`config.mk`:
```
export PLATFORM = ihp-sg13g2
export DESIGN_NAME = vga_fb_scheduler
export DESIGN_NICKNAME = d
export VERILOG_FILES = /design/src/rtl/vga_fb_scheduler.sv
export SDC_FILE = /design/constraint.sdc
export NUM_CORES = 1
export LEC_CHECK = 0
export ABC_AREA = 1
export BUFFER_PORTS_ARGS = -buffer_cell sg13g2_buf_2
export CAP_MARGIN = 20
export CORE_MARGIN = 30
export CORE_UTILIZATION = 30
export DETAILED_ROUTE_END_ITERATION = 10
export HOLD_SLACK_MARGIN = 0.05
export MAX_ROUTING_LAYER = Metal4
export PLACE_DENSITY_LB_ADDON = 0.05
export SYNTH_ARGS = -nofsm -noshare
export SYNTH_HDL_FRONTEND = slang
export SYNTH_SLANG_ARGS = --single-unit
```
`constraint.sdc`:
```
create_clock -name clk -period 2.5 [get_ports clk]
set_input_delay 0.25 -clock clk [delete_from_list [all_inputs] [get_ports clk]]
set_output_delay 0.25 -clock clk [all_outputs]
set_load 0.01 [all_outputs]
```
`src/rtl/vga_fb_scheduler.sv`:
```
// Framebuffer RAM scheduler: prefetches scanout pixels into a small FIFO and
// hands every RAM cycle not needed for scanout to the game-logic writer.
module vga_fb_scheduler #(
  parameter int unsigned H_ACTIVE   = 640,
  parameter int unsigned V_ACTIVE   = 480,
  parameter int unsigned ADDR_W     = 19,
  parameter int unsigned FIFO_DEPTH = 8,
  parameter int unsigned LOW_WM     = 4
) (
  input  logic              clk,
  input  logic              rst_n,
  input  logic              frame_start,
  input  logic              pix_pop,
  output logic [7:0]        pix_data,
  output logic              pix_valid,
  output logic              underflow,
  input  logic              wr_req,
  input  logic [ADDR_W-1:0] wr_addr,
  input  logic [7:0]        wr_data,
  output logic              wr_ack,
  output logic [ADDR_W-1:0] ram_addr,
  output logic              ram_we,
  output logic [7:0]        ram_wdata,
  input  logic [7:0]        ram_rdata,
  output logic [5:0]        dbg
);

  localparam int unsigned PTR_W = $clog2(FIFO_DEPTH);
  localparam int unsigned OCC_W = $clog2(FIFO_DEPTH + 1);
  localparam logic [ADDR_W-1:0] LAST_ADDR = ADDR_W'(H_ACTIVE * V_ACTIVE - 1);

  logic [7:0]        fifo_mem [FIFO_DEPTH];
  logic [PTR_W-1:0]  wr_ptr, rd_ptr;
  logic [OCC_W-1:0]  cnt, occ;
  logic              rd_pending;
  logic              fetch_done;
  logic [ADDR_W-1:0] fetch_addr;

  logic read_elig, read_urgent, do_read, do_write, push, pop;

  // occ counts reads still in flight so the FIFO can never be overrun.
  always_comb begin
    occ         = cnt + OCC_W'(rd_pending);
    read_elig   = (occ < OCC_W'(FIFO_DEPTH)) && !fetch_done && !frame_start;
    read_urgent = read_elig && (occ < OCC_W'(LOW_WM));
    do_read     = read_urgent || (read_elig && !wr_req);
    do_write    = wr_req && !read_urgent;
    push        = rd_pending && !frame_start;
    pop         = pix_pop && pix_valid && !frame_start;
    wr_ack      = do_write;
  end

  assign pix_valid = (cnt != '0);
  assign pix_data  = pix_valid ? fifo_mem[rd_ptr] : '0;
  assign dbg       = {underflow, fetch_done, 4'(occ)};

  always_ff @(posedge clk) begin
    if (!rst_n) begin
      ram_addr   <= '0;
      ram_we     <= 1'b0;
      ram_wdata  <= '0;
      rd_pending <= 1'b0;
      fetch_addr <= '0;
      fetch_done <= 1'b1;
      wr_ptr     <= '0;
      rd_ptr     <= '0;
      cnt        <= '0;
      underflow  <= 1'b0;
    end else begin
      ram_we     <= do_write;
      rd_pending <= do_read;
      if (do_write) begin
        ram_addr  <= wr_addr;
        ram_wdata <= wr_data;
      end else if (do_read) begin
        ram_addr <= fetch_addr;
      end

      // A read returning during frame_start belongs to the old frame and is dropped.
      if (frame_start) begin
        fetch_addr <= '0;
        fetch_done <= 1'b0;
        wr_ptr     <= '0;
        rd_ptr     <= '0;
        cnt        <= '0;
      end else begin
        if (do_read) begin
          if (fetch_addr == LAST_ADDR) fetch_done <= 1'b1;
          else                         fetch_addr <= fetch_addr + 1'b1;
        end
        if (push) wr_ptr <= wr_ptr + 1'b1;
        if (pop)  rd_ptr <= rd_ptr + 1'b1;
        cnt <= cnt + OCC_W'(push) - OCC_W'(pop);
      end

      if (pix_pop && !pix_valid && !frame_start) underflow <= 1'b1;
    end
  end

  always_ff @(posedge clk) begin
    if (push) fifo_mem[wr_ptr] <= ram_rdata;
  end

endmodule

```
Yosys cells after proc, flatten, opt, wreduce, memory -nomap -nowiden
Memories as Yosys holds them, arrays and structs flattened. A register that Yosys moved wholly into a read port is not among the register bits.
Cells that the tools add are included.
{ "totals": {"mem_bits_rw": 64, "output_inout_bits": 45, "n_memories": 1, "rom_bits": 0, "in_bits": 40, "elab_cells": 55, "latchBits": 0, "reg_bits": 60} }
{ "op_classes": {"n_div": 0, "bitwise": 2, "n_reduce_logical": 23, "shift": 0, "magnitude_cmp": 2, "n_mul": 0, "n_eq_ne": 1, "n_addsub": 6, "muxes": 10} }
{ "mem_list": {"columns": ["name", "depth", "width", "rd", "rd_clocked_by_memory_dff", "write_ports", "line", "source"], "rows": [
  ["fifo_mem", 8, 8, 1, 1, 1, "32", "logic [7:0] fifo_mem [FIFO_DEPTH];"]
]} }
{ "op_table": {"columns": ["cell", "n"], "rows": [
  ["$mux W19", 2],
  ["$add A19 B1 Y19 const B", 1],
  ["$eq A19 B19 Y1 const B", 1],
  ["$logic_and A1 B1 Y1", 10],
  ["$add A4 B1 Y4", 2],
  ["$mux W8", 1],
  ["$add A3 B1 Y3 const B", 2],
  ["$mux W3", 2],
  ["$reduce_bool A2 Y1", 3],
  ["$logic_not A1 Y1", 5],
  ["$mux W1", 5],
  ["$lt A4 B3 Y1 const B", 1],
  ["$lt A4 B4 Y1 const B", 1],
  ["$reduce_and A2 Y1", 2],
  ["$reduce_bool A4 Y1", 1],
  ["$sub A4 B1 Y4", 1],
  ["$not A1 Y1", 2],
  ["$reduce_or A2 Y1", 1],
  ["$logic_or A1 B1 Y1", 1]
]} }

Longest topological paths before layout
Gate-level depths: netlist of run 1.
{ "depth": {"ltp_word": 8, "depth_mapped": 12, "ltp_nobuf": 12} }

Worst setup path after synthesis of run 1
Ideal clock, no wire load.
{ "synth_path": {"path_type": "register to register", "startpoint": "reg cnt[1]", "endpoint": "reg fetch_addr[18]", "setup_slack_ps": 1306, "path_stages_with_launch": 12, "period_less_slack_ps": 1194, "setup_time_ps": 119, "n_path_buf": 0, "t_arrival_ps": 1075, "required_time_ps": 2381, "cell_sequence": "dfrbpq_1 -> nand2_2 -> inv_1 -> nand2_2 -> nand2_2 -> nand3_1 -> nor2_2 -> nand3_1 -> nor3_2 -> nand2_2 -> nand2_1 -> nor2b_2"} }
{ "synth_between": {"elab_chain_cells": 7, "elab_cells_between_ends": 9, "classes_between": "add/sub (1); order compare (2); reduce/logical (6)"} }
{ "synth_rtl": {"columns": ["element", "line", "source"], "rows": [
  ["start, declared", "34", "logic [OCC_W-1:0] cnt, occ;"],
  ["start signal, assigned", "93", "cnt <= cnt + OCC_W'(push) - OCC_W'(pop);"],
  ["$add A4 B1 Y4 (*)", "43", "occ = cnt + OCC_W'(rd_pending);"],
  ["$lt A4 B4 Y1", "44", "read_elig = (occ < OCC_W'(FIFO_DEPTH)) && !fetch_done && !frame_start;"],
  ["$logic_and A1 B1 Y1 (2 in a row)", "44", null],
  ["$logic_and A1 B1 Y1 (on tied branches)", "45, 46", null],
  ["$logic_or A1 B1 Y1 (*)", "46", "do_read = read_urgent || (read_elig && !wr_req);"],
  ["$reduce_and A2 Y1 (no source line) (*)", null, null],
  ["end signal, assigned", "89", "else fetch_addr <= fetch_addr + 1'b1;"],
  ["end, declared", "37", "logic [ADDR_W-1:0] fetch_addr;"]
]} }
Mark *: on every way between the ends. The rest lies on a longest branch, timed or not.
A chain may end at the register's enable or synchronous reset.

Final worst setup path of run 1
{ "layout_path": {"startpoint": "reg rd_pending", "endpoint": "out wr_ack"} }
{ "layout_between": {"elab_chain_cells": 7, "elab_cells_between_ends": 8, "classes_between": "add/sub (1); order compare (2); reduce/logical (5)"} }
{ "layout_rtl": {"columns": ["element", "line", "source"], "rows": [
  ["start, declared", "35", "logic rd_pending;"],
  ["start signal, assigned", "71", "rd_pending <= do_read;"],
  ["$add A4 B1 Y4 (*)", "43", null],
  ["$lt A4 B4 Y1", "44", null],
  ["$logic_and A1 B1 Y1 (2 in a row)", "44", null],
  ["$logic_and A1 B1 Y1 (*)", "45", "read_urgent = read_elig && (occ < OCC_W'(LOW_WM));"],
  ["$logic_not A1 Y1 (*)", "47", "do_write = wr_req && !read_urgent;"],
  ["$logic_and A1 B1 Y1 (*)", "47", null],
  ["end, declared", "20", "output logic wr_ack,"]
]} }
Marks and branches as above.

==> results of run 1 <==
## sequential cells by signal, indices dropped and copies added (netlist names), named ones only
register and cells:
fetch_done 1, cnt 4, fetch_addr 19, ram_we 1, rd_ptr 3, ram_addr 19
wr_ptr 3, fifo_mem 64, underflow 1, ram_wdata 8, rd_pending 1
## per-layer routing
| layer | part of all wire (%) | vias up | wire length [um] | track usage, % |
|---|---|---|---|---|
| Metal4 | 0.94 | 0 | 221 | 0 |
| Metal5 | 0 | - | 0 | - |
| Metal3 | 43 | 49 | 10200 | 7.94 |
| Metal2 | 56 | 2306 | 13100 | 12.3 |
| Metal1 | - | 2876 | - | - |
## timing repair
item,4_1_cts,5_1_grt
hold buffers,8,0
endpoints found under the hold margin,8,0
gates resized for setup,0,0
## through the flow
step	hold slack [ps]	cell area (um^2)	setup WS [ps]	utilization, %
4_1_cts	53.5	14500	469	39.9
5_1_grt	54.1	14500	333	39.9
3_3_place_gp	278	12900	850	35.4
6_report	69.9	14500	549	39.9
2_1_floorplan	257	12000	1310	-
3_5_place_dp	282	12900	792	35.4
## Yosys cell counts, types with 3 or more instances
cell and n:
xnor2_1 4, a22oi_1 8, nor2b_1 3, a21oi_1 92, nand2b_1 16, buf_2 5, nand4_1 3, o21ai_1 117
nor3_1 21, mux2_1 8, nand2_2 8, inv_1 72, nor2_1 84, nand3_1 12, nand2_1 78, dfrbpq_1 127
buf_1 34
## kinds of logic (layout without fill, tap and decap cells)
kind of cell	Yosys count	in the layout
flip-flops	127	127
AND/OR/NAND/NOR	234	234
buffers and inverters	116	271
AO/OA/AOI/OAI	218	218
XOR/XNOR	6	6
multiplexers	8	8
other	1	127
## area by class of cell
| type | instances | area [um^2] | share of cell area, % |
|---|---|---|---|
| Clock buffer | 49 | 1500 | 10.4 |
| Clock inverter | 1 | 5.44 | 0.0376 |
| Inverter | 75 | 417 | 2.88 |
| Multi-Input combinational cell | 466 | 4120 | 28.4 |
| Sequential cell | 127 | 6220 | 42.9 |
| Tie cell | 127 | 922 | 6.36 |
| Timing Repair Buffer | 146 | 1300 | 9.00 |
## report_power, final
| part | internal [mW] | total, mW | switching (mW) |
|---|---|---|---|
| clock network | 1.89 | 2.65 | 0.756 |
| logic | 0.102 | 0.244 | 0.142 |
| registers | 2.85 | 2.88 | 0.0273 |
| total | 4.85 | 5.77 | 0.925 |
## critical path, delay by kind of cell (launching register included)
kind / cells / cell delay [ps]
simple gates: 6 / 820
buf+inv: 2 / 280
flops: 1 / 230
## final timing paths
path | start | end | slack (ps) | cells past startpoint
min | frame_start | fetch_done | 70 | 2
max reg2reg | rd_pending | ram_addr[0] | 840 | 10
max | rd_pending | wr_ack | 550 | 8
min reg2reg | rd_ptr[2] | rd_ptr[2] | 290 | 1
==> flow_summary.json, run 1 <==
{
  "outcome": "complete, but fails checks",
  "violations": "max-fanout violations",
  "slowest_stage": "nor2_1",
  "fin_nets": 1032,
  "drive_gt1_share_pct": 15.4,
  "setup_violations": 0,
  "synth_compound_area_share_pct": 18.0,
  "drv_fanout": 1,
  "power_density_nw_per_um2": 398,
  "top_level_ports": 85,
  "fill_cells": 2328,
  "vias": 5231,
  "clkSlewWorstSetupHoldPaths_ps": 20,
  "die_h_um": 252,
  "clock_latency_ps": 370,
  "place_congestion": 0.630,
  "cts_tree": "done",
  "cp_slowest_stage_delay_ps": 360,
  "syn-instance-count": 710,
  "synth-seq-cells": 127,
  "synthMuxAreaShare_pct": 1.31,
  "dp.final_hpwl_um": 18400,
  "grt_overflow_total": 0,
  "hp-class": "input pin to flop",
  "fin_crit_sh_pct": 78.0,
  "grt_max_degree": 17,
  "die_area_um2": 63600,
  "die_w_um": 252,
  "avgSynthCellArea_um2": 15.6,
  "antenna_found_initial": 0,
  "slew_headroom_pct": 82.3,
  "track_usage_pct": 6.84,
  "stdcell_count": 991,
  "cp-start-kind": "flop",
  "tns_ps": 0,
  "row_count": 50,
  "dr.pass1.iters": 4,
  "required_ps": 2250,
  "leakagePower_nw": 1430,
  "cts_made_buffers": 49,
  "max-cap-violations": 0,
  "viasPerCell": 5.28,
  "cts.htree.levels": 5,
  "syn_area_um2": 11100,
  "drc": 0,
  "synth_area_leaders": "dfrbpq_1 56%, o21ai_1 9.6%, a21oi_1 7.5%, nor2_1 5.5%, nand2_1 5.1%",
  "crit_fanout": 8,
  "wl_um": 23600,
  "well_tap_count": 0,
  "area_growth_pct": 30.7,
  "synth-xor-area-share_pct": 0.785,
  "rsz0062_at_grt": "no",
  "port_buffers": 84,
  "ys_warn_count": 1,
  "end_kind": "output pin",
  "dpl.cell_count": 933,
  "ys.flop_type": "dfrbpq_1",
  "arrival_ps": 1700,
  "final-hold-violation-count": 0,
  "fmax_mhz": 513,
  "n_antenna_cell": 0,
  "mostFrequentLayoutCells": "127 x dfrbpq_1, 127 x tiehi, 117 x o21ai_1",
  "fin_crit_ps": 1950,
  "postRouteAntennaNets": 0,
  "start_util_pct": 30.6,
  "synth_area_leader_cell": "dfrbpq_1",
  "drt_iter0_drc": 194,
  "synth_comb_area_leader": "compound AO/OA/AOI/OAI gates",
  "synth-seq-area-share_pct": 56.1,
  "synth_cell_types": 31,
  "clkSinkCount": 127,
  "clock_path_buffers": 3,
  "drv_slew": 0,
  "grt_pass1_vias": 5667,
  "routedWlPerCell_um": 23.8,
  "critPathKind": "flop to output pin",
  "cts_root_buffer": "buf_8",
  "crit_chain": "nand2_2 > nor2_1 > nand2_2 > nand3_1 > nor2_2 > nor2_1 > buf_8 > buf_2",
  "core-area_um2": 36300,
  "final.setup_skew_ps": 5.18,
  "irDropWorstVdd_v": 0.00507,
  "synthSimpleGateAreaFrac_pct": 17.1,
  "grt_pass1_wl_um": 36800,
  "post-cts-setup-buffers": 0,
  "finalPower_mw": 5.77,
  "worst_pin_slew_ps": 444,
  "synth_top_area_share_pct": 56.1
}
Note: power is estimated with default switching activity, not from simulation.
==> run 2: changes to the inputs <==
Clock period 2.5 ns to 1.9 ns, I/O delays scaled along.
==> run 2 against run 1 <==
Effect of this change:
- the flow still finishes with violations (max-fanout violations)
- clock-buffer cell count stayed put
- utilization grew 0.97 points
- critical endpoint is now ram_addr[15]
- register-to-register slack worse by 710 ps
- clock skew is essentially flat
- combinational power is 43% higher
- largest cell class unchanged
- total power rose by 32%
==> flow_summary.json, run 2 (synthesis results as in run 1) <==
{
  "hp-class": "input pin to flop",
  "cp-start-kind": "flop",
  "die_h_um": 252,
  "fin_crit_ps": 1770,
  "regMostFlops": "fifo_mem",
  "leakagePower_nw": 1410,
  "final-hold-violation-count": 0,
  "drv_slew": 0,
  "irDropWorstVdd_v": 0.0203,
  "pwr-share-comb_pct": 4.6,
  "antenna_found_initial": 0,
  "max-cap-violations": 0,
  "wl_metal3_um": 10100,
  "dp.final_hpwl_um": 18600,
  "placed_area_um2": 12900,
  "setup_violations": 0,
  "fin_crit_sh_pct": 92.9,
  "p_switching_mw": 1.22,
  "drive_gt1_share_pct": 15.6,
  "die_w_um": 252,
  "well_tap_count": 0,
  "dr.pass1.iters": 5,
  "stdcell_area_um2": 14800,
  "post-cts-setup-buffers": 0,
  "vias": 5252,
  "drv_fanout": 1,
  "arrival_ps": 2010,
  "required_ps": 2150,
  "pwr-share-clk_pct": 45.8,
  "clock_path_buffers": 3,
  "violations": "max-fanout violations",
  "critPathKind": "flop to flop",
  "grt_pass1_vias": 5660,
  "wl_um": 23800,
  "worst_pin_slew_ps": 340,
  "fill_cells": 2330,
  "clkSlewWorstSetupHoldPaths_ps": 20,
  "n_antenna_cell": 0,
  "cts_tree": "done",
  "cts_made_buffers": 49,
  "routedWlPerCell_um": 23.5,
  "start_util_pct": 30.6,
  "r2r_slack_ps": 130,
  "crit_fanout": 8,
  "seqPwrFrac_pct": 49.6,
  "final.setup_skew_ps": 5.04,
  "top_regs": "fifo_mem: 64 flops, fetch_addr: 19 flops, ram_addr: 19 flops",
  "core-area_um2": 36300,
  "slew_headroom_pct": 86.4,
  "r2r_cells": 12,
  "internal-power_mw": 6.40,
  "whs_path_depth": 4,
  "wl_metal2_um": 13500,
  "largest_reg_flops": 64,
  "viasPerCell": 5.18,
  "drc": 0,
  "mostFrequentLayoutCells": "127 x dfrbpq_1, 127 x tiehi, 117 x o21ai_1",
  "grt_pass1_wl_um": 37200,
  "fmax_mhz": 566,
  "end_kind": "flop",
  "area_growth_pct": 33.9,
  "postRouteAntennaNets": 0,
  "fin_nets": 1054,
  "power_density_nw_per_um2": 513,
  "cts.htree.levels": 5,
  "pre_cts_slack_ps": 413,
  "port_buffers": 84,
  "metal4_length_um": 219,
  "die_area_um2": 63600,
  "fin_ws_ps": 134,
  "row_count": 50,
  "place_congestion": 0.629,
  "clock_latency_ps": 370,
  "top_level_ports": 85,
  "clkSinkCount": 127,
  "fin_hold_ws_ps": 85.4,
  "grt_max_degree": 17,
  "grt_overflow_total": 0,
  "drt_iter0_drc": 179,
  "finalPower_mw": 7.62,
  "outcome": "complete, but fails checks",
  "sw_frac_of_total_pct": 16.0,
  "track_usage_pct": 6.95,
  "cts_root_buffer": "buf_8"
}
## run 2: cell count changes in the layout (fill, tap and decap cells not counted), sizes merged
cell	change
buf	+1
dlygate4sd3	+21
## run 2: worst paths after layout
check                                    start        endpoint
worst max-delay path                rd_pending    ram_addr[15]
worst min-delay path                   pix_pop       underflow
worst max register to register      rd_pending    ram_addr[15]
worst min register to register  fifo_mem[0][6]  fifo_mem[0][6]
## run 2: layer usage
layer / vias up / track usage [%] / share of wire [%]
Metal5: - / - / 0
Metal4: 0 / 0 / 0.92
Metal3: 46 / 7.94 / 42
Metal2: 2286 / 12.7 / 57
Metal1: 2920 / - / -
## run 2: repair_timing
| item | 4_1_cts | 5_1_grt |
|---|---|---|
| hold buffers | 29 | 0 |
| endpoints found under the setup margin | 0 | 4 |
| hold endpoints to repair | 24 | 0 |
| gates resized for setup | 0 | 2 |
## run 2: power by group through the flow
| stage | Combinational (mW) | Sequential, mW | Clock [mW] |
|---|---|---|---|
| final | 0.350 | 3.78 | 3.49 |
| after global routing | 0.397 | 3.79 | 3.70 |
| after CTS | 0.354 | 3.79 | 3.55 |
| after detailed placement | 0.314 | 3.81 | 0 |
| after global placement | 0.311 | 3.81 | 0 |
| after floorplan | 0.179 | 3.81 | 0 |
## run 2: stage by stage
step | util (%) | setup TNS (ps) | cells
after floorplan | - | 0 | 836
after global placement | 35.4 | 0 | 934
after detailed placement | 35.4 | 0 | 934
after CTS | 40.9 | 0 | 1013
after global routing | 40.9 | -3.87 | 1013
final | 40.9 | 0 | 1013
## run 2: worst max-delay path: stages (launching register included)
cell and delay [ps]:
dfrbpq_1 230, nand2_2 110, nor2_1 140, nand2_2 80, nand3_1 80, nor2_2 70
nor2_1 80, buf_4 120, buf_2 130, nor2_1 60, a21oi_1 70, a21oi_1 70
dlygate4sd3_1 400
## run 2: area by class of cell
| cell class | instances | area (um^2) | share of cell area (%) |
|---|---|---|---|
| Inverter | 75 | 417 | 2.81 |
| Multi-Input combinational cell | 466 | 4120 | 27.8 |
| Tie cell | 127 | 922 | 6.21 |
| Clock inverter | 1 | 5.44 | 0.0367 |
| Sequential cell | 127 | 6220 | 41.9 |
| Clock buffer | 49 | 1500 | 10.1 |
| Timing Repair Buffer | 168 | 1650 | 11.1 |
==> run 3: changes to the inputs <==
Settings changed: CTS_BUF_LIST set to sg13g2_buf_16.
==> run 3 against run 2 <==
Effect of this change:
- the flow still finishes with violations (max-fanout violations)
- total power rose by 19%
- cell count shrank 2.5%
- wire length shrank 0.62%
- utilization is 0.84 points higher
- sequential share of layout area shrank 0.84 points
- non-clock buffer count decreased by 25
- register-to-register slack better by 300 ps
- highest routed layer unchanged
==> flow_summary.json, run 3 (synthesis results as in run 1) <==
{
  "outcome": "complete, but fails checks",
  "violations": "max-fanout violations",
  "min-delay-start": "wr_data[2]",
  "final-hold-violation-count": 0,
  "rsz0062_at_grt": "no",
  "stdcell_count": 988,
  "metal4_usage_pct": 0,
  "grt_pass1_wl_um": 36800,
  "largest_reg_flops": 64,
  "worst_pin_slew_ps": 367,
  "cts_tree": "done",
  "port_buffers": 84,
  "post_cts_resized": 0,
  "cts.htree.levels": 5,
  "n_antenna_cell": 0,
  "wl_um": 23700,
  "setup_violations": 0,
  "well_tap_count": 0,
  "clkSlewWorstSetupHoldPaths_ps": 20,
  "r2r-start": "rd_pending",
  "cts_made_buffers": 49,
  "grt_pass1_vias": 5529,
  "post-cts-setup-buffers": 0,
  "regMostFlops": "fifo_mem",
  "fin_crit_ps": 1600,
  "cp-start-kind": "flop",
  "start_util_pct": 30.6,
  "power_density_nw_per_um2": 598,
  "top_regs": "fifo_mem: 64 flops, fetch_addr: 19 flops, ram_addr: 19 flops",
  "die_area_um2": 63600,
  "routedWlPerCell_um": 24.0,
  "max-cap-violations": 0,
  "antenna_found_initial": 0,
  "placed_area_um2": 12900,
  "clock_path_buffers": 3,
  "row_count": 50,
  "end_kind": "output pin",
  "core-area_um2": 36300,
  "cts_root_buffer": "buf_16",
  "r2r_cells": 11,
  "fin_crit_sh_pct": 84.4,
  "fin_nets": 1029,
  "grt-busiest-layer": "Metal2",
  "clkSinkCount": 127,
  "tns_ps": 0,
  "drv_fanout": 1,
  "mostFrequentLayoutCells": "127 x dfrbpq_1, 127 x tiehi, 117 x o21ai_1",
  "final.setup_skew_ps": 4.23,
  "dr.pass1.iters": 4,
  "dpl.cell_count": 934,
  "crit_start": "rd_pending",
  "grt_overflow_total": 0,
  "required_ps": 1710,
  "drv_slew": 0,
  "die_h_um": 252,
  "metal2_usage_pct": 12.4,
  "fmax_mhz": 624,
  "leakagePower_nw": 1400,
  "vias": 5180,
  "grtUsagemetal3_pct": 8.02,
  "area_growth_pct": 36.7,
  "die_w_um": 252,
  "grt_max_degree": 17,
  "drc": 0,
  "whs_path_depth": 3,
  "place_congestion": 0.629,
  "hp-class": "input pin to flop",
  "viasPerCell": 5.24,
  "fin_hold_ws_ps": 81.3,
  "slew_headroom_pct": 85.3,
  "stdcell_area_um2": 15200,
  "drive_gt1_share_pct": 15.8,
  "drt_iter0_drc": 163,
  "finalPower_mw": 9.06,
  "top_level_ports": 85,
  "clock_latency_ps": 290,
  "postRouteAntennaNets": 0,
  "dp.final_hpwl_um": 18600,
  "critPathKind": "flop to output pin",
  "irDropWorstVdd_v": 0.0106,
  "track_usage_pct": 6.91,
  "arrival_ps": 1410,
  "crit_fanout": 6
}
## run 3: changes by cell type in the layout (fill, tap and decap cells not counted)
cell	delta
buf_8	-33
buf_16	+33
nand2_1	+1
nand2_2	-1
dlygate4sd3_1	-25
buf_2	-1
buf_1	+1
## run 3: timing repair
action / CTS / global route
hold buffers: 2 / 2
endpoints found under the setup margin: 0 / 0
hold endpoints to repair: 2 / 2
## run 3: layout make-up
cell class,instances,area [um^2]
fill,2306,21100
multi-input combinational,466,4120
inverter,75,417
sequential,127,6220
tie,127,922
clock inverter,1,5.44
clock buffer,49,2220
timing repair buffer,143,1240
## run 3: layer usage
metal | share of wire [%] | wire, um
Metal2 | 56 | 13200
Metal3 | 43 | 10200
Metal5 | 0 | 0
Metal4 | 1.2 | 288
## run 3: worst paths after layout
| path | end | slack [ps] |
|---|---|---|
| setup / recovery | wr_ack | 300 |
| hold / removal | ram_wdata[2] | 80 |
| setup reg to reg | ram_wdata[4] | 430 |
| hold reg to reg | fifo_mem[0][6] | 290 |
## run 3: stage by stage
stage	setup slack (ps)	utilization [%]
after global routing	111	41.8
after CTS	232	41.7
after floorplan	706	-
after detailed placement	413	35.4
final	297	41.8
after global placement	453	35.4
## run 3: power breakdown
part | internal, mW | switching, mW
combinational | 0.129 | 0.185
clock | 3.73 | 1.23
sequential | 3.75 | 0.0349
## run 3: critical path, cell delays in order (launching register included)
cell,delay [ps]
dfrbpq_1,230
nand2_2,110
nor2_1,140
nand2_2,70
nand3_1,70
nor2_2,60
nor2_1,70
buf_4,120
buf_1,130
buf_2,120
